`config.mk`:
```
export PLATFORM = ihp-sg13g2
export DESIGN_NAME = sseg_scan_ctrl
export DESIGN_NICKNAME = d
export VERILOG_FILES = /design/src/rtl/sseg_pkg.sv /design/src/rtl/sseg_hex_encoder.sv /design/src/rtl/sseg_scan_ctrl.sv
export SDC_FILE = /design/constraint.sdc
export NUM_CORES = 1
export LEC_CHECK = 0
export ABC_AREA = 1
export BUFFER_PORTS_ARGS = -buffer_cell sg13g2_buf_4
export CAP_MARGIN = 30
export CORE_MARGIN = 24
export CORE_UTILIZATION = 60
export CTS_BUF_LIST = sg13g2_buf_8
export DETAILED_ROUTE_END_ITERATION = 12
export MAX_ROUTING_LAYER = Metal4
export PLACE_DENSITY = 0.84
export SETUP_SLACK_MARGIN = 0.4
export SYNTH_ARGS = -nofsm -noshare
export SYNTH_HDL_FRONTEND = slang
export SYNTH_SLANG_ARGS = --single-unit
```
`constraint.sdc`:
```
create_clock -name clk -period 5.1 [get_ports clk]
set_input_delay 1.275 -clock clk [delete_from_list [all_inputs] [get_ports clk]]
set_output_delay 1.275 -clock clk [all_outputs]
set_load 0.02 [all_outputs]
```
`src/rtl/sseg_pkg.sv`:
```
`default_nettype none
// ============================================================================
// Module      : sseg_pkg
// Description : Shared types, blank pattern and hex-to-segment encoding table
//               for the seven-segment scan controller.
// Revision    : 1.0 - initial release
// ============================================================================
package sseg_pkg;

    typedef logic [6:0] seg_t;

    localparam seg_t SEG_BLANK = 7'h7F;

    typedef enum logic [0:0] {
        BLANK = 1'b0,
        DRIVE = 1'b1
    } state_t;

    // Active-low {CA,CB,CC,CD,CE,CF,CG}
    function automatic seg_t hex_to_sseg(input logic [3:0] nib);
        seg_t seg;
        case (nib)
            4'h0:    seg = 7'b0000001;
            4'h1:    seg = 7'b1001111;
            4'h2:    seg = 7'b0010010;
            4'h3:    seg = 7'b0000110;
            4'h4:    seg = 7'b1001100;
            4'h5:    seg = 7'b0100100;
            4'h6:    seg = 7'b0100000;
            4'h7:    seg = 7'b0001111;
            4'h8:    seg = 7'b0000000;
            4'h9:    seg = 7'b0000100;
            4'hA:    seg = 7'b0001000;
            4'hB:    seg = 7'b1100000;
            4'hC:    seg = 7'b0110001;
            4'hD:    seg = 7'b1000010;
            4'hE:    seg = 7'b0110000;
            default: seg = 7'b0111000;
        endcase
        return seg;
    endfunction

endpackage
`default_nettype wire

```
`src/rtl/sseg_hex_encoder.sv`:
```
`default_nettype none
// ============================================================================
// Module      : sseg_hex_encoder
// Description : Combinational nibble to active-low seven-segment pattern.
// Revision    : 1.0 - initial release
// ============================================================================
module sseg_hex_encoder
    import sseg_pkg::*;
(
    input  logic [3:0] nibble,
    output logic [6:0] seg
);

    assign seg = hex_to_sseg(nibble);

endmodule
`default_nettype wire

```
`src/rtl/sseg_scan_ctrl.sv`:
```
`default_nettype none
// ============================================================================
// Module      : sseg_scan_ctrl
// Description : 8-digit common-anode scan controller with per-slot blanking.
//               Optional SSEG_LEADING_ZERO_BLANK_EN suppresses leading zeros.
// Revision    : 1.0 - initial release
// ============================================================================
module sseg_scan_ctrl
    import sseg_pkg::*;
#(
    parameter int SCAN_DIV     = 12500,
    parameter int BLANK_CYCLES = 100
) (
    input  logic        clk,
    input  logic        rst,
    input  logic        en,
    input  logic        wr_en,
    input  logic [31:0] value,
    input  logic [7:0]  digit_en,
    input  logic [7:0]  dp_mask,
    output logic [7:0]  anodes,
    output logic [6:0]  segments,
    output logic        dp,
    output logic        frame_start
);

    localparam int CNT_W = $clog2(SCAN_DIV);
    localparam logic [CNT_W-1:0] c_cnt_last = CNT_W'(SCAN_DIV - 1);
    localparam logic [CNT_W-1:0] c_blank    = CNT_W'(BLANK_CYCLES);

    logic [CNT_W-1:0] cnt_q, cnt_d;
    logic [2:0]       idx_q, idx_d;
    state_t           state_q, state_d;
    logic             run_q, run_d;
    logic [31:0]      pend_val_q, pend_val_d, act_val_q, act_val_d;
    logic [7:0]       pend_en_q, pend_en_d, act_en_q, act_en_d;
    logic [7:0]       pend_dp_q, pend_dp_d, act_dp_q, act_dp_d;
    logic [7:0]       anodes_q, anodes_d;
    logic [6:0]       segments_q, segments_d;
    logic             dp_q, dp_d;
    logic             frame_start_q, frame_start_d;
    logic             frame_bound;
    logic             digit_on;
    logic             dp_ok;
    logic [6:0]       enc_seg;

`ifdef SSEG_LEADING_ZERO_BLANK_EN
    logic [2:0] msd_q, msd_d;

    function automatic logic [2:0] highest_nonzero(input logic [31:0] v);
        logic [2:0] m;
        m = 3'd0;
        for (int i = 0; i < 8; i++) begin
            if (v[4*i +: 4] != 4'h0) m = 3'(i);
        end
        return m;
    endfunction
`endif

    sseg_hex_encoder u_enc (
        .nibble (act_val_d[{idx_d, 2'b00} +: 4]),
        .seg    (enc_seg)
    );

    always_ff @(posedge clk or negedge rst) begin
        if (!rst) begin
            cnt_q         <= '0;
            idx_q         <= 3'd0;
            state_q       <= BLANK;
            run_q         <= 1'b0;
            pend_val_q    <= '0;
            pend_en_q     <= '0;
            pend_dp_q     <= '0;
            act_val_q     <= '0;
            act_en_q      <= '0;
            act_dp_q      <= '0;
            anodes_q      <= 8'hFF;
            segments_q    <= SEG_BLANK;
            dp_q          <= 1'b1;
            frame_start_q <= 1'b0;
`ifdef SSEG_LEADING_ZERO_BLANK_EN
            msd_q         <= 3'd0;
`endif
        end else begin
            cnt_q         <= cnt_d;
            idx_q         <= idx_d;
            state_q       <= state_d;
            run_q         <= run_d;
            pend_val_q    <= pend_val_d;
            pend_en_q     <= pend_en_d;
            pend_dp_q     <= pend_dp_d;
            act_val_q     <= act_val_d;
            act_en_q      <= act_en_d;
            act_dp_q      <= act_dp_d;
            anodes_q      <= anodes_d;
            segments_q    <= segments_d;
            dp_q          <= dp_d;
            frame_start_q <= frame_start_d;
`ifdef SSEG_LEADING_ZERO_BLANK_EN
            msd_q         <= msd_d;
`endif
        end
    end

    // run_q low means the scan is (re)starting: the next enabled cycle is slot 0, cnt 0.
    always_comb begin
        cnt_d       = cnt_q;
        idx_d       = idx_q;
        state_d     = state_q;
        run_d       = run_q;
        frame_bound = 1'b0;
        pend_val_d  = pend_val_q;
        pend_en_d   = pend_en_q;
        pend_dp_d   = pend_dp_q;
        act_val_d   = act_val_q;
        act_en_d    = act_en_q;
        act_dp_d    = act_dp_q;

        if (wr_en) begin
            pend_val_d = value;
            pend_en_d  = digit_en;
            pend_dp_d  = dp_mask;
        end

        if (!en) begin
            cnt_d   = '0;
            idx_d   = 3'd0;
            state_d = BLANK;
            run_d   = 1'b0;
        end else if (!run_q) begin
            cnt_d       = '0;
            idx_d       = 3'd0;
            state_d     = BLANK;
            run_d       = 1'b1;
            frame_bound = 1'b1;
        end else if (cnt_q == c_cnt_last) begin
            cnt_d       = '0;
            idx_d       = idx_q + 3'd1;
            state_d     = BLANK;
            frame_bound = (idx_q == 3'd7);
        end else begin
            cnt_d = cnt_q + CNT_W'(1);
            if (state_q == BLANK && cnt_d >= c_blank) state_d = DRIVE;
        end

        // Active takes the pre-edge pending copy, so a write on the boundary waits a frame.
        if (frame_bound) begin
            act_val_d = pend_val_q;
            act_en_d  = pend_en_q;
            act_dp_d  = pend_dp_q;
        end
    end

`ifdef SSEG_LEADING_ZERO_BLANK_EN
    always_comb begin
        msd_d = msd_q;
        if (frame_bound) msd_d = highest_nonzero(pend_val_q);
    end
`endif

    always_comb begin
        anodes_d      = 8'hFF;
        segments_d    = SEG_BLANK;
        dp_d          = 1'b1;
        frame_start_d = frame_bound;
        dp_ok         = 1'b1;
        digit_on      = act_en_d[idx_d];
`ifdef SSEG_LEADING_ZERO_BLANK_EN
        dp_ok    = (idx_d <= msd_d);
        digit_on = digit_on & dp_ok;
`endif
        if (state_d == DRIVE) begin
            anodes_d   = digit_on ? ~(8'b1 << idx_d) : 8'hFF;
            segments_d = enc_seg;
            dp_d       = ~(act_dp_d[idx_d] & dp_ok);
        end
    end

    assign anodes      = anodes_q;
    assign segments    = segments_q;
    assign dp          = dp_q;
    assign frame_start = frame_start_q;

endmodule
`default_nettype wire

```
# Word-level counts from Yosys, hierarchy flattened
# Memories as Yosys holds them, arrays and structs flattened.
# Index checks and enable logic that the tools add are counted.
[word_totals]
elab_cells = 52
regBits = 132
rom_bits = 112
in_bits = 52
out_inout_bits = 17
mem_count = 1
[mem_list]
columns = ["name", "words", "width", "read_ports", "rd_ports_with_merged_regs", "write_ports", "line_no", "rtl"]
rows = [
  ["(name not given)", 16, 7, 1, 0, 0, "sseg_pkg.sv:22", "case (nib)"],
]
[classes]
n_eq_ne = 2
n_addsub = 2
mux = 25
n_lt_le_gt_ge = 2
shifts = 2
bitwise_logic = 3
reduce_logical = 1
[op_table]
columns = ["operator", "count"]
rows = [
  ["2-to-1 mux 14 bit", 3],
  ["2-to-1 mux 32 bit", 1],
  ["2-to-1 mux 8 bit", 4],
  ["indexed part select 32 x 6 -> 4 bit", 1],
  ["adder 14 x 1 -> 14 bit, second input constant", 1],
  ["equality test 14 bit, second input constant", 1],
  ["greater-or-equal comparator 14 x 7 -> 1 bit, second input constant", 1],
  ["2-to-1 mux 1 bit", 11],
  ["2-to-1 mux 3 bit", 3],
  ["NOT 8 bit", 1],
  ["<< shifter 1 x 3 -> 8 bit, first input constant", 1],
  ["2-to-1 mux 7 bit", 1],
  ["binary-select mux 1 bit (select 3 bit)", 2],
  ["less-than comparator 3 x 4 -> 1 bit, second input constant", 1],
  ["adder 3 x 1 -> 3 bit, second input constant", 1],
  ["equality test 3 bit, second input constant", 1],
  ["NOT 1 bit", 2],
  ["logical AND 1 bit", 1],
]

# Longest topological paths before layout
# Gate-level depths: netlist (run 1).
[logic_depth]
word_depth = 9
ltp_mapped = 22
ltp_nobuf = 21

# By module
# Synthesis (run 1) repeated with hierarchy kept, for this count alone.
[hier_totals]
cells_unflattened = 680
hier_area_um2 = 10853.7
[by_module_without_submodules]
columns = ["module", "seq_area_each_um2", "instances", "area_per_inst_um2", "cells_per_inst"]
rows = [
  ["sseg_scan_ctrl", 6466.5, 1, 10539.8, 644],
  ["sseg_hex_encoder", 0.0, 1, 313.9, 36],
]

# Worst setup path before layout (run 1)
# No wires, ideal clock.
[synth_path]
path_type = "input -> register"
from = "input en"
to = "register segments_q[3], in the netlist segments[3]"
t_required_ns = 4.982
path_buffers = 3
arrival_time_ns = 2.574
stages = 16
setup_time_ns = 0.118
path_slack_ns = 2.407
cell_sequence = "buf_2 > nand2_1 > buf_2 > inv_1 > nand3_1 > nor2_1 > buf_2 > nand3_1 > nand3_1 > nor2_1 > nor2_2 > nand2_1 > nor3_2 > nor2_2 > nand2_1 > nor2b_2"
[synth_between]
elab_chain_cells = 5
word_cells_on_any_way = 7
cone_classes = "1 x shift; 5 x mux; 1 x memory"
[synth_rtl]
columns = ["element", "line_no", "rtl"]
rows = [
  ["from (decl)", "sseg_scan_ctrl.sv:16", "input logic en,"],
  ["2-to-1 mux 1 bit", "sseg_scan_ctrl.sv:125", "if (!en) begin"],
  ["2-to-1 mux 32 bit", "sseg_scan_ctrl.sv:147", "if (frame_bound) begin"],
  ["indexed part select 32 x 6 -> 4 bit", "sseg_scan_ctrl.sv:61", ".nibble (act_val_d[{idx_d, 2'b00} +: 4]),"],
  ["memory (16 x 7 bit)", "n/a", ""],
  ["2-to-1 mux 7 bit *", "sseg_scan_ctrl.sv:172", "if (state_d == DRIVE) begin"],
  ["to (signal assigned)", "sseg_scan_ctrl.sv:96", "segments_q <= segments_d;"],
  ["to (decl)", "sseg_scan_ctrl.sv:39", "logic [6:0] segments_q, segments_d;"],
]
# Every way passes the cells marked *; elsewhere a longest branch is shown, timed or not.
# A chain may end at the register's enable or synchronous reset.

# Final worst setup path (run 1)
[layout_path]
from = "input en"
to = "register anodes_q[3], in the netlist anodes[3]"
[layout_between]
elab_chain_cells = 6
word_cells_on_any_way = 10
cone_classes = "1 x shift; 8 x mux; 1 x bitwise"
[layout_rtl]
columns = ["element", "line_no", "rtl"]
rows = [
  ["2-to-1 mux 1 bit", "sseg_scan_ctrl.sv:125", ""],
  ["2-to-1 mux 8 bit", "sseg_scan_ctrl.sv:147", ""],
  ["via act_en_d[1]", "sseg_scan_ctrl.sv:36", "logic [7:0] pend_en_q, pend_en_d, act_en_q, act_en_d;"],
  ["binary-select mux 1 bit (select 3 bit)", "sseg_scan_ctrl.sv:167", "digit_on = act_en_d[idx_d];"],
  ["2-to-1 mux 1 bit (not written as such)", "sseg_scan_ctrl.sv:167", ""],
  ["2-to-1 mux 8 bit", "sseg_scan_ctrl.sv:173", "anodes_d = digit_on ? ~(8'b1 << idx_d) : 8'hFF;"],
  ["2-to-1 mux 8 bit", "sseg_scan_ctrl.sv:172", ""],
  ["to (signal assigned)", "sseg_scan_ctrl.sv:95", "anodes_q <= anodes_d;"],
  ["to (decl)", "sseg_scan_ctrl.sv:38", "logic [7:0] anodes_q, anodes_d;"],
]
# The timed path passes the listed nets, and every way through them passes these cells. The select of a mux whose other input is x is not followed.

==> impl_results.md, run 1 <==
* Hold buffer count at CTS at 0
* Type of the worst setup path: input port to register
* Slew headroom at around 87%
* Area growth, synth to finish at 20.58%
* Violated checks: fanout limit
* Startpoint Class: input port
* Count of final hold-check violations at 0
* Largest area contributor in the netlist: dfrbpq_1
* Max-fanout violation count at 1
* Starting density of the core at between 60% and 70%
* Vias in the first global route at 5074
* Yosys warns at 1
* Largest fanout on the critical path at 8
* Fillers at 754
* Vias/cell at 5.851
* Synth Register Bits at 132
* Post-DP HPWL at 15.03 mm
* Avg WL per Cell at 23.95 µm
* Detailed-route wire length at roughly 20 mm
* # placed instances at 787
* Final setup viols at 0
* RR Startpoint: cnt_q[9]
* Final ANT Viol Nets at 0
* CP bufs+invs at 7
* Cell variety after synth at 29
* R2R Setup Slk at 2.70 ns
* Final Max Slew Viols at 0
* Vias at 4915
* FF-to-FF path depth at 17
* Fin crit share at 56.59%
* Row cnt at 35
* Critical path data arrival time at between 3 and 4 ns
* DRT iter0 DRCs at around 280
* Root buffer cell: buf_8
* Most used cell, CP: buf_1
* Boundary Pins at a little under 70
* Combinational share of power at 6.9%
* GR Util All Layers at 11.43%
* Register area share after synthesis at about three fifths
* Skew final at 0.01007 ns
* First-pass GRT wire length at 32.95 mm
* Number of max-cap violations at 0
* Slowest CP cell: buf_1
* Fin area at ~13000 µm²
* Min-delay worst type: register to register
* Switching share of power at ~17%
* Pwr/cell area at 204.0 nW/µm²
* Mapped Avg Cell Area at 16.11 µm²
* H-tree depth at 5
* Clock slew at reported path FFs at 0.02 ns
* Min-Delay Endpoint: cnt_q[0]
* Pre-antenna DRT Iters at 4
* Tot Pwr at 2.734 mW
* Clock share of power at 38.0%
* R2r endpoint: anodes[3]
* Synth top area cells: dfrbpq_1 58%, nand2_1 7.8%, o21ai_1 5.3%
* Worst Hold Depth at 1
* Clock Tree Buf Depth at 3
* Yosys top cell area share at 58.16%
* Tap Cells at 0
* Synth Cell Area at roughly 11000 µm²
* Max Freq at 0.3465 GHz
* Hold_ws at 0.2800 ns
* CP peak stage delay at 0.20 ns
* Worst Max-Slew Pin Slew at 0.3201 ns
* Synth Instances at 690
* Die height at about 180 µm
* Total CTS buffers at 49
* Largest net degree at the start of global routing at 17
* Sw Pwr at 0.4605 mW
* Crit path depth at 13
* Placed Area at 12230 µm²
* Setup tns final at 0 ns
* Final net count at 890
* HP Start: cnt_q[0]
* GRT overflow at 0
* Final Non-Filler Cells at 840
* Critical-path cell list: buf_4 -> buf_1 -> nand2_2 -> buf_1 -> buf_1 -> buf_1 -> buf_1 -> buf_1 -> nand2_1 -> o21ai_1 -> a22oi_1 -> a21oi_1 -> nor2b_1
* Post-CTS Setup Inserts at 0
* Reg area at 6467 µm²
* Remaining DRCs at 0
* Die width at 184.1 µm
* Post-cts sizing count at 0
* Synth Net Count at 742
* Flop pwr share at 55.1%
* Fin crit period at around 2.9 ns
* Fraction of layout cells with a size suffix above 1 at a little under a fifth
* Kind of cell adding the most delay to the critical path: buffers and inverters
* Max rail drop VDD at 1.415 mV
* Die area at 33900 µm²
* RSZ-0062 raised after global routing: no
* Clk sinks at 132
* Initial antenna violation count at 0
* Clock Latency Late Sink at 0.30 ns
* Crit. End Element: register
* Inserted Diodes at 0
* Port buffer count at around 70
* Worst Path Required at about 5.3 ns
* Outcome: finished, violations left
* Footprint of the multi-input gates at about 3700 µm²
* Core Region at 17970 µm²
* CTS tree: built
* Routability cong. at a little over 0.6
* P_leak at about 390 nW
* Int Power at between 2 and 2.5 mW
[kinds of logic (layout without fill, tap and decap cells)]
logic type      Yosys count  count (layout)  share of synthesized area [%]
buf+inv                 134             284                          8.208
simple gates            324             324                          24.69
xor+xnor                 10              10                          1.306
flops                   132             132                          58.16
mux                       2               2                         0.3264
compound gates           88              88                          7.309
[worst max-delay path by stage]
stage	slack [ns]	to	start
5_1_grt	2.06	segments[3]	en
4_1_cts	2.26	anodes[3]	en
2_1_floorplan	2.41	segments[3]	en
3_5_place_dp	1.98	segments[0]	en
3_3_place_gp	1.99	anodes[0]	en
6_report	2.21	anodes[3]	en
[per-stage QoR]
| step | utilization (%) | setup WS [ns] |
|---|---|---|
| floorplan | - | 2.407 |
| finish | 74.60 | 2.214 |
| global placement | 68.05 | 1.988 |
| global route | 74.60 | 2.056 |
| CTS | 74.60 | 2.264 |
| detailed placement | 68.05 | 1.976 |
[routing by layer]
layer / part of all wire, % / routed length, µm / track usage [%] / vias to the layer above
Metal1: - / - / - / 2573
Metal2: 56 / 11280 / 22.13 / 2203
Metal3: 40 / 8036 / 11.89 / 139
Metal4: 4.0 / 808 / 0.1462 / 0
Metal5: 0 / 0 / - / -
[cells in the final DEF (no fill, tap or decap)]
cell,instances
a221oi_1,1
a21oi_1,17
nand2_1,120
buf_1,61
nor2_1,32
nand2b_2,1
inv_4,5
buf_4,68
o21ai_1,65
nor3_2,2
inv_2,6
nand2b_1,27
nand3b_1,1
mux2_1,2
nor2b_1,20
xor2_1,1
nor3_1,5
nor2b_2,1
nand2_2,16
a22oi_1,5
and2_1,23
nand3_1,62
buf_8,49
nand4_1,4
dfrbpq_1,132
xnor2_1,9
inv_1,95
nor2_2,10
[power by group through the flow]
stage / Sequential [mW] / Combinational [mW] / Clock (mW)
after floorplan: 1.51 / 0.115 / 0
after global placement: 1.51 / 0.176 / 0
after detailed placement: 1.52 / 0.184 / 0
after CTS: 1.51 / 0.188 / 1.04
after global routing: 1.51 / 0.211 / 1.10
final: 1.51 / 0.189 / 1.04
[synth_stat cells (all sizes together)]
cell and count:
a21oi 17, nor2 42, o21ai 65, nand2 136, xor2 1, nand2b 28
a221oi 1, buf 32, xnor2 9, a22oi 5, nand3b 1, mux2 2
dfrbpq 132, nand4 4, inv 102, nor2b 21, and2 23, nand3 62
nor3 7
[cell type report]
type,instances,area share (%)
sequential,132,48.23
multi-input combinational,424,27.89
inverter,102,4.425
clock buffer,49,8.621
timing repair buffer,129,10.66
clock inverter,4,0.1624
[flip-flops by register name (all words and copies together), names as in the netlist, 3 cells and up]
register and count:
act_val_q 32, anodes 8, pend_en_q 8, cnt_q 14
act_dp_q 8, pend_val_q 32, pend_dp_q 8, idx_q 3
act_en_q 8, segments 7
Note: power is estimated with default switching activity, not from simulation.
==> run 2, diff against run 1 <==
--- a/config.mk
+++ b/config.mk
@@ -9,11 +9,11 @@
 export BUFFER_PORTS_ARGS = -buffer_cell sg13g2_buf_4
 export CAP_MARGIN = 30
 export CORE_MARGIN = 24
-export CORE_UTILIZATION = 60
+export CORE_UTILIZATION = 54
 export CTS_BUF_LIST = sg13g2_buf_8
 export DETAILED_ROUTE_END_ITERATION = 12
 export MAX_ROUTING_LAYER = Metal4
-export PLACE_DENSITY = 0.84
+export PLACE_DENSITY = 0.8
 export SETUP_SLACK_MARGIN = 0.4
 export SYNTH_ARGS = -nofsm -noshare
 export SYNTH_HDL_FRONTEND = slang
==> constraint.sdc (replaced) <==
create_clock -name clk -period 2.6 [get_ports clk]
set_input_delay 0.65 -clock clk [delete_from_list [all_inputs] [get_ports clk]]
set_output_delay 0.65 -clock clk [all_outputs]
set_load 0.02 [all_outputs]
==> impl_results.md, run 2 (synthesized netlist as in run 1, its figures left out) <==
* Outcome: finished, violations left
* Violated checks: fanout limit
* CTS tree: built
* Min-Delay Endpoint: cnt_q[0]
* Metal2 wire length at 11.40 mm (+1.1%)
* Core Region at 20010 µm² (+11%)
* Most frequent cells in the layout: 130 x dfrbpq_1, 118 x nand2_1, 93 x inv_1
* Die height at 191.5 µm (+4.0%)
* Inserted Diodes at 0 (unchanged)
* Largest fanout on the critical path at 8 (unchanged)
* Reg area at 6470 µm² (about the same)
* Min-delay worst type: register to register
* Final Non-Filler Cells at 870 (+3.6%)
* Die area at 36670 µm² (+8.2%)
* Vias/cell at 5.831 (-0.34%)
* HP Start: cnt_q[0]
* Worst Max-Slew Pin Slew at 0.2420 ns (-0.07818 ns)
* Clock Tree Buf Depth at 3 (unchanged)
* RSZ-0062 raised after global routing: yes
* DRT iter0 DRCs at 336 (+18%)
* Post-DP HPWL at 15.53 mm (+3.4%)
* Fin crit share at 82.21%
* RR Startpoint: cnt_q[4]
* Final setup viols at 0 (unchanged)
* Type of the worst setup path: register to register
* Metal2 Use GR at 19.88% (-2.2 points)
* Startpoint Class: register
* Crit. End Element: register
* Final net count at 920 (+3.4%)
* Avg WL per Cell at 23.95 µm (about the same)
* Vias in the first global route at 5146 (+1.4%)
* Clock Latency Late Sink at 0.30 ns (about the same)
* Post-layout util at 68.68% (-5.9 points)
* Dpl ws at 0.2286 ns (-1.748 ns)
* Tap Cells at 0 (unchanged)
* Slowest CP cell: dfrbpq_2
* First-pass GRT wire length at 32.90 mm (-0.18%)
* Tot Pwr at 5.377 mW (+97%)
* Initial antenna violation count at 0 (unchanged)
* Setup tns final at 0 ns (unchanged)
* Top Registers: act_val_q x32, pend_val_q x32, cnt_q x14
* Boundary Pins at 69 (unchanged)
* Most used cell, CP: buf_1
* Max rail drop VDD at 12.82 mV (+810%)
* Most common cell after layout, fill and taps aside: dfrbpq_1
* Worst Hold Depth at 1 (unchanged)
* Busiest grt layer: Metal2
* Fraction of layout cells with a size suffix above 1 at 21.72% (+2.9 points)
* Port buffer count at 68 (unchanged)
* Final Max Slew Viols at 0 (unchanged)
* Combinational share of power at 7.2% (+0.3 points)
* Footprint of the multi-input gates at 3779 µm² (+1.1%)
* GRT overflow at 0 (unchanged)
* Worst setup margin at 0.4625 ns (-1.752 ns)
* CP peak stage delay at 0.19 ns (about the same)
* Pwr/cell area at 391.3 nW/µm² (+92%)
* Remaining DRCs at 0 (unchanged)
* Sw Pwr at 0.9053 mW (+97%)
* Critical-path cell list: inv_2 -> nor2_2 -> nand3_1 -> nor2_2 -> nand4_1 -> nand2_2 -> nand2_2 -> buf_2 -> buf_1 -> buf_1 -> buf_1 -> o21ai_1 -> a21oi_1 -> nand4_1 -> nand2_1 -> a21oi_1
* R2R Setup Slk at 0.46 ns (-2.24 ns)
* Kind of cell adding the most delay to the critical path: simple AND/OR/NAND/NOR gates
* H-tree depth at 5 (unchanged)
* # placed instances at 793 (+0.76%)
* P_leak at 500.2 nW (+28%)
* Area growth, synth to finish at 23.58%
* Count of final hold-check violations at 0 (unchanged)
* Root buffer cell: buf_8
* Row cnt at 37 (+5.7%)
* Detailed-route wire length at 20.83 mm (+3.5%)
* Vias at 5073 (+3.2%)
* Routability cong. at 0.6271 (+3.5%)
* Fin crit period at approximately 2.1 ns
* Critical path data arrival time at 2.30 ns (-0.75 ns)
* Starting density of the core at 55.58% (-6.3 points)
* Hold buffer count at CTS at 0 (unchanged)
* Skew final at 0.005106 ns (-0.004969 ns)
* Total CTS buffers at 49 (unchanged)
* Switching share of power at 16.84% (about the same)
* Worst Path Required at 2.76 ns (-2.51 ns)
* Pre-antenna DRT Iters at 4 (unchanged)
* Flop pwr share at 55.0% (about the same)
* Max-fanout violation count at 1 (unchanged)
* FF-to-FF path depth at 16 (-1)
* Slew headroom at 90.35% (+3.1 points)
* Setup crit start: cnt_q[4]
* Fillers at 896 (+19%)
* Number of max-cap violations at 0 (unchanged)
* Int Power at 4.471 mW (+97%)
* Length of routed Metal3 wiring at 8.541 mm (+6.3%)
* GR Util Metal4 at 0.3304% (+0.18 points)
* CP bufs+invs at 5 (-2)
* Clock slew at reported path FFs at 0.02 ns (about the same)
* R2r endpoint: dp
* Metal3 GRT Util at 11.57% (-0.32 points)
* Die width at 191.5 µm (+4.0%)
* Clock share of power at 37.9% (about the same)
* Metal4 WL post-DR at 889 µm (+10%)
* Crit path depth at 16 (+3)
* Final ANT Viol Nets at 0 (unchanged)
* GR Util All Layers at 10.68% (-0.75 points)
* Largest net degree at the start of global routing at 17 (unchanged)
* Clk sinks at 132 (unchanged)
* Max Freq at roughly 0.47 GHz
run 2: layer usage:
layer   share of wire [%]  vias to the layer above
Metal5                  0                        -
Metal4                4.3                        0
Metal3                 41                      150
Metal2                 55                     2281
Metal1                  -                     2642
run 2: what timing repair did:
item,CTS,global route
setup buffers,4,20
cloned,0,0
pin swaps,1,15
endpoints found under the setup margin,14,17
gates resized for setup,2,28
run 2: worst max path at each step:
stage,slack (ns),to
5_1_grt,0.30,segments[3]
4_1_cts,0.42,anodes[4]
2_1_floorplan,0.53,segments[3]
3_5_place_dp,0.23,segments[3]
3_3_place_gp,0.37,segments[3]
6_report,0.46,dp
run 2: area by class of cell:
class	count	area share (%)
clock buffer	49	8.411
multi-input combinational	424	27.51
sequential	132	47.09
timing repair buffer	159	12.49
clock inverter	4	0.1585
inverter	102	4.344
run 2: per-stage QoR:
step	hold slack, ns	cell area, µm²
finish	0.2684	13740
floorplan	0.2576	11120
detailed placement	0.2874	12280
global placement	0.2700	12280
CTS	0.2936	13500
global route	0.2805	13740
run 2: power groups by stage:
stage	Combinational (mW)	Sequential [mW]	Clock (mW)
floorplan	0.226	2.97	0
global placement	0.347	2.97	0
detailed placement	0.362	2.97	0
CTS	0.371	2.96	2.05
global route	0.428	2.96	2.15
finish	0.385	2.96	2.04
==> run 3, diff against run 2 <==
--- a/config.mk
+++ b/config.mk
@@ -9,11 +9,11 @@
 export BUFFER_PORTS_ARGS = -buffer_cell sg13g2_buf_4
 export CAP_MARGIN = 30
 export CORE_MARGIN = 24
-export CORE_UTILIZATION = 54
+export CORE_UTILIZATION = 59
 export CTS_BUF_LIST = sg13g2_buf_8
 export DETAILED_ROUTE_END_ITERATION = 12
 export MAX_ROUTING_LAYER = Metal4
-export PLACE_DENSITY = 0.8
+export PLACE_DENSITY = 0.83
 export SETUP_SLACK_MARGIN = 0.4
 export SYNTH_ARGS = -nofsm -noshare
 export SYNTH_HDL_FRONTEND = slang
==> constraint.sdc (replaced) <==
create_clock -name clk -period 2.24 [get_ports clk]
set_input_delay 0.56 -clock clk [delete_from_list [all_inputs] [get_ports clk]]
set_output_delay 0.56 -clock clk [all_outputs]
set_load 0.02 [all_outputs]
==> impl_results.md, run 3 (synthesized netlist as in run 1, its figures left out) <==
* Outcome: finished, violations left
* Violated checks: fanout limit, setup timing
* Footprint of the multi-input gates at 3917 µm² (+3.6%)
* Most common cell after layout, fill and taps aside: buf_1
* Final Max Slew Viols at 0 (unchanged)
* Largest net degree at the start of global routing at 17 (unchanged)
* Pwr/cell area at 436.0 nW/µm² (+11%)
* Slowest CP cell: nand4_1
* Max-fanout violation count at 1 (unchanged)
* Clock slew at reported path FFs at 0.03 ns (about the same)
* R2r endpoint: segments[2]
* CP bufs+invs at 5 (unchanged)
* Final setup viols at 5 (+5)
* Number of max-cap violations at 0 (unchanged)
* GRT overflow at 0 (unchanged)
* Port buffer count at 68 (unchanged)
* Initial antenna violation count at 0 (unchanged)
* Detailed-route wire length at 27.40 mm (+32%)
* Area growth, synth to finish at 32.69%
* Critical-path cell list: inv_4 -> nor2_2 -> nand3_1 -> nor2_2 -> nand4_1 -> nand2_2 -> nand2_2 -> buf_8 -> buf_8 -> nand2b_1 -> nand3_1 -> nand3_1 -> inv_1 -> nand2_2 -> nand2_2 -> nand2_2 -> buf_1 -> o21ai_1 -> a21oi_1
* Boundary Pins at 69 (unchanged)
* Fraction of layout cells with a size suffix above 1 at 26.79% (+5.1 points)
* Critical path data arrival time at 2.47 ns (+0.17 ns)
* Vias in the first global route at 5713 (+11%)
* DRT iter0 DRCs at 336 (unchanged)
* Avg WL per Cell at 28.78 µm (+20%)
* Largest fanout on the critical path at 6 (-2)
* Skew final at 0.007442 ns (+0.002337 ns)
* R2R Setup Slk at -0.06 ns (-0.53 ns)
* Slew headroom at 90.02% (-0.33 points)
* Row cnt at 35 (-5.4%)
* Tap Cells at 0 (unchanged)
* Reg area at 6490 µm² (+0.31%)
* Total CTS buffers at 49 (unchanged)
* RR Startpoint: cnt_q[12]
* Core Region at 18100 µm² (-9.5%)
* Metal4 WL post-DR at 3.109 mm (+250%)
* H-tree depth at 5 (unchanged)
* Fin crit period at 2.304 ns (+0.1664 ns)
* Worst Path Required at 2.40 ns (-0.36 ns)
* Die height at 185.3 µm (-3.2%)
* Min-delay worst type: register to register
* Post-DP HPWL at 15.49 mm (-0.25%)
* Worst setup margin at -0.06393 ns (-0.5264 ns)
* Final net count at 1002 (+8.9%)
* Setup crit start: cnt_q[12]
* Fin crit share at 102.9% (+21 points)
* Die area at 34330 µm² (-6.4%)
* Kind of cell adding the most delay to the critical path: simple AND/OR/NAND/NOR gates
* Root buffer cell: buf_8
* Pre-antenna DRT Iters at 4 (unchanged)
* Final ANT Viol Nets at 0 (unchanged)
* Crit. End Element: register
* Length of routed Metal3 wiring at 10.11 mm (+18%)
* Vias at 5950 (+17%)
* Critical Path Sink: segments[2]
* Startpoint Class: register
* # placed instances at 793 (unchanged)
* Worst Max-Slew Pin Slew at 0.2502 ns (+0.008267 ns)
* Top Registers: act_val_q x32, pend_val_q x32, cnt_q x14
* FF-to-FF path depth at 19 (+3)
* Crit path depth at 19 (+3)
* Routability cong. at 0.6149 (-1.9%)
* RSZ-0062 raised after global routing: yes
* P_leak at 358.4 nW (-28%)
* Type of the worst setup path: register to register
* Remaining DRCs at 0 (unchanged)
* Worst Hold Depth at 2 (+1)
* Clock Tree Buf Depth at 3 (unchanged)
* CP peak stage delay at 0.23 ns (+0.04 ns)
* Most frequent cells in the layout: 135 x buf_1, 119 x dfrbpq_1, 103 x nand2_1
* Hold_ws at 0.2912 ns (+0.02277 ns)
* Metal2 wire length at 14.18 mm (+24%)
* Fillers at 578 (-35%)
* Vias/cell at 6.250 (+7.2%)
* CTS tree: built
* Count of final hold-check violations at 0 (unchanged)
* Most used cell, CP: nand2_2
* Clock Latency Late Sink at 0.30 ns (about the same)
* Inserted Diodes at 0 (unchanged)
* Die width at 185.3 µm (-3.2%)
* Tot Pwr at 6.432 mW (+20%)
* Starting density of the core at 61.43% (+5.9 points)
* Max Freq at 0.4340 GHz (-7.2%)
* GR Util All Layers at 14.11% (+3.4 points)
* Max rail drop VDD at 5.500 mV (-57%)
* Final Non-Filler Cells at 952 (+9.4%)
* First-pass GRT wire length at 39.71 mm (+21%)
* Clk sinks at 132 (unchanged)
[run 3: layout make-up]
class                      instances  share of cell area (%)
clock inverter                     4                  0.1476
timing repair buffer             241                   17.37
sequential                       132                   43.99
multi-input combinational        424                   26.55
clock buffer                      49                   7.834
inverter                         102                   4.108
[run 3: worst min-delay path by stage]
stage / from / to / slack (ns)
3_5_place_dp: cnt_q[0] / cnt_q[0] / 0.27
3_3_place_gp: cnt_q[0] / cnt_q[0] / 0.27
2_1_floorplan: cnt_q[0] / cnt_q[0] / 0.26
6_report: pend_dp_q[4] / pend_dp_q[4] / 0.29
4_1_cts: pend_val_q[23] / pend_val_q[23] / 0.29
5_1_grt: pend_val_q[12] / pend_val_q[12] / 0.31
[run 3: per-stage QoR]
step	setup WS [ns]	area, µm²	utilization, %	TNS, ns
4_1_cts	0.2758	14440	79.78	0
6_report	-0.06393	14750	81.51	-0.2122
3_3_place_gp	0.08778	12310	68.02	0
2_1_floorplan	0.3726	11220	-	0
3_5_place_dp	-0.02548	12310	68.02	-0.05355
5_1_grt	-0.1936	14750	81.51	-1.957
[run 3: what timing repair did]
item,in CTS,in global routing
resized for setup,79,23
setup buffers,80,26
pin swaps,39,35
setup endpoints to repair,17,22
hold buffers,0,0
[run 3: power breakdown]
part / switching (mW) / internal (mW)
Combinational: 0.321 / 0.238
Clock: 0.830 / 1.60
Sequential: 0.0416 / 3.40
[run 3: tightest hold or removal path, stage by stage, from the launching register on]
cell      delay, ns
dfrbpq_1       0.16
inv_1          0.04
o21ai_1        0.05
[run 3: metal layers]
layer / track usage [%] / part of all wire, % / vias to the layer above
Metal1: - / - / 2789
Metal2: 27.42 / 52 / 2728
Metal3: 13.66 / 37 / 433
Metal4: 1.373 / 11 / 0
Metal5: - / 0 / -
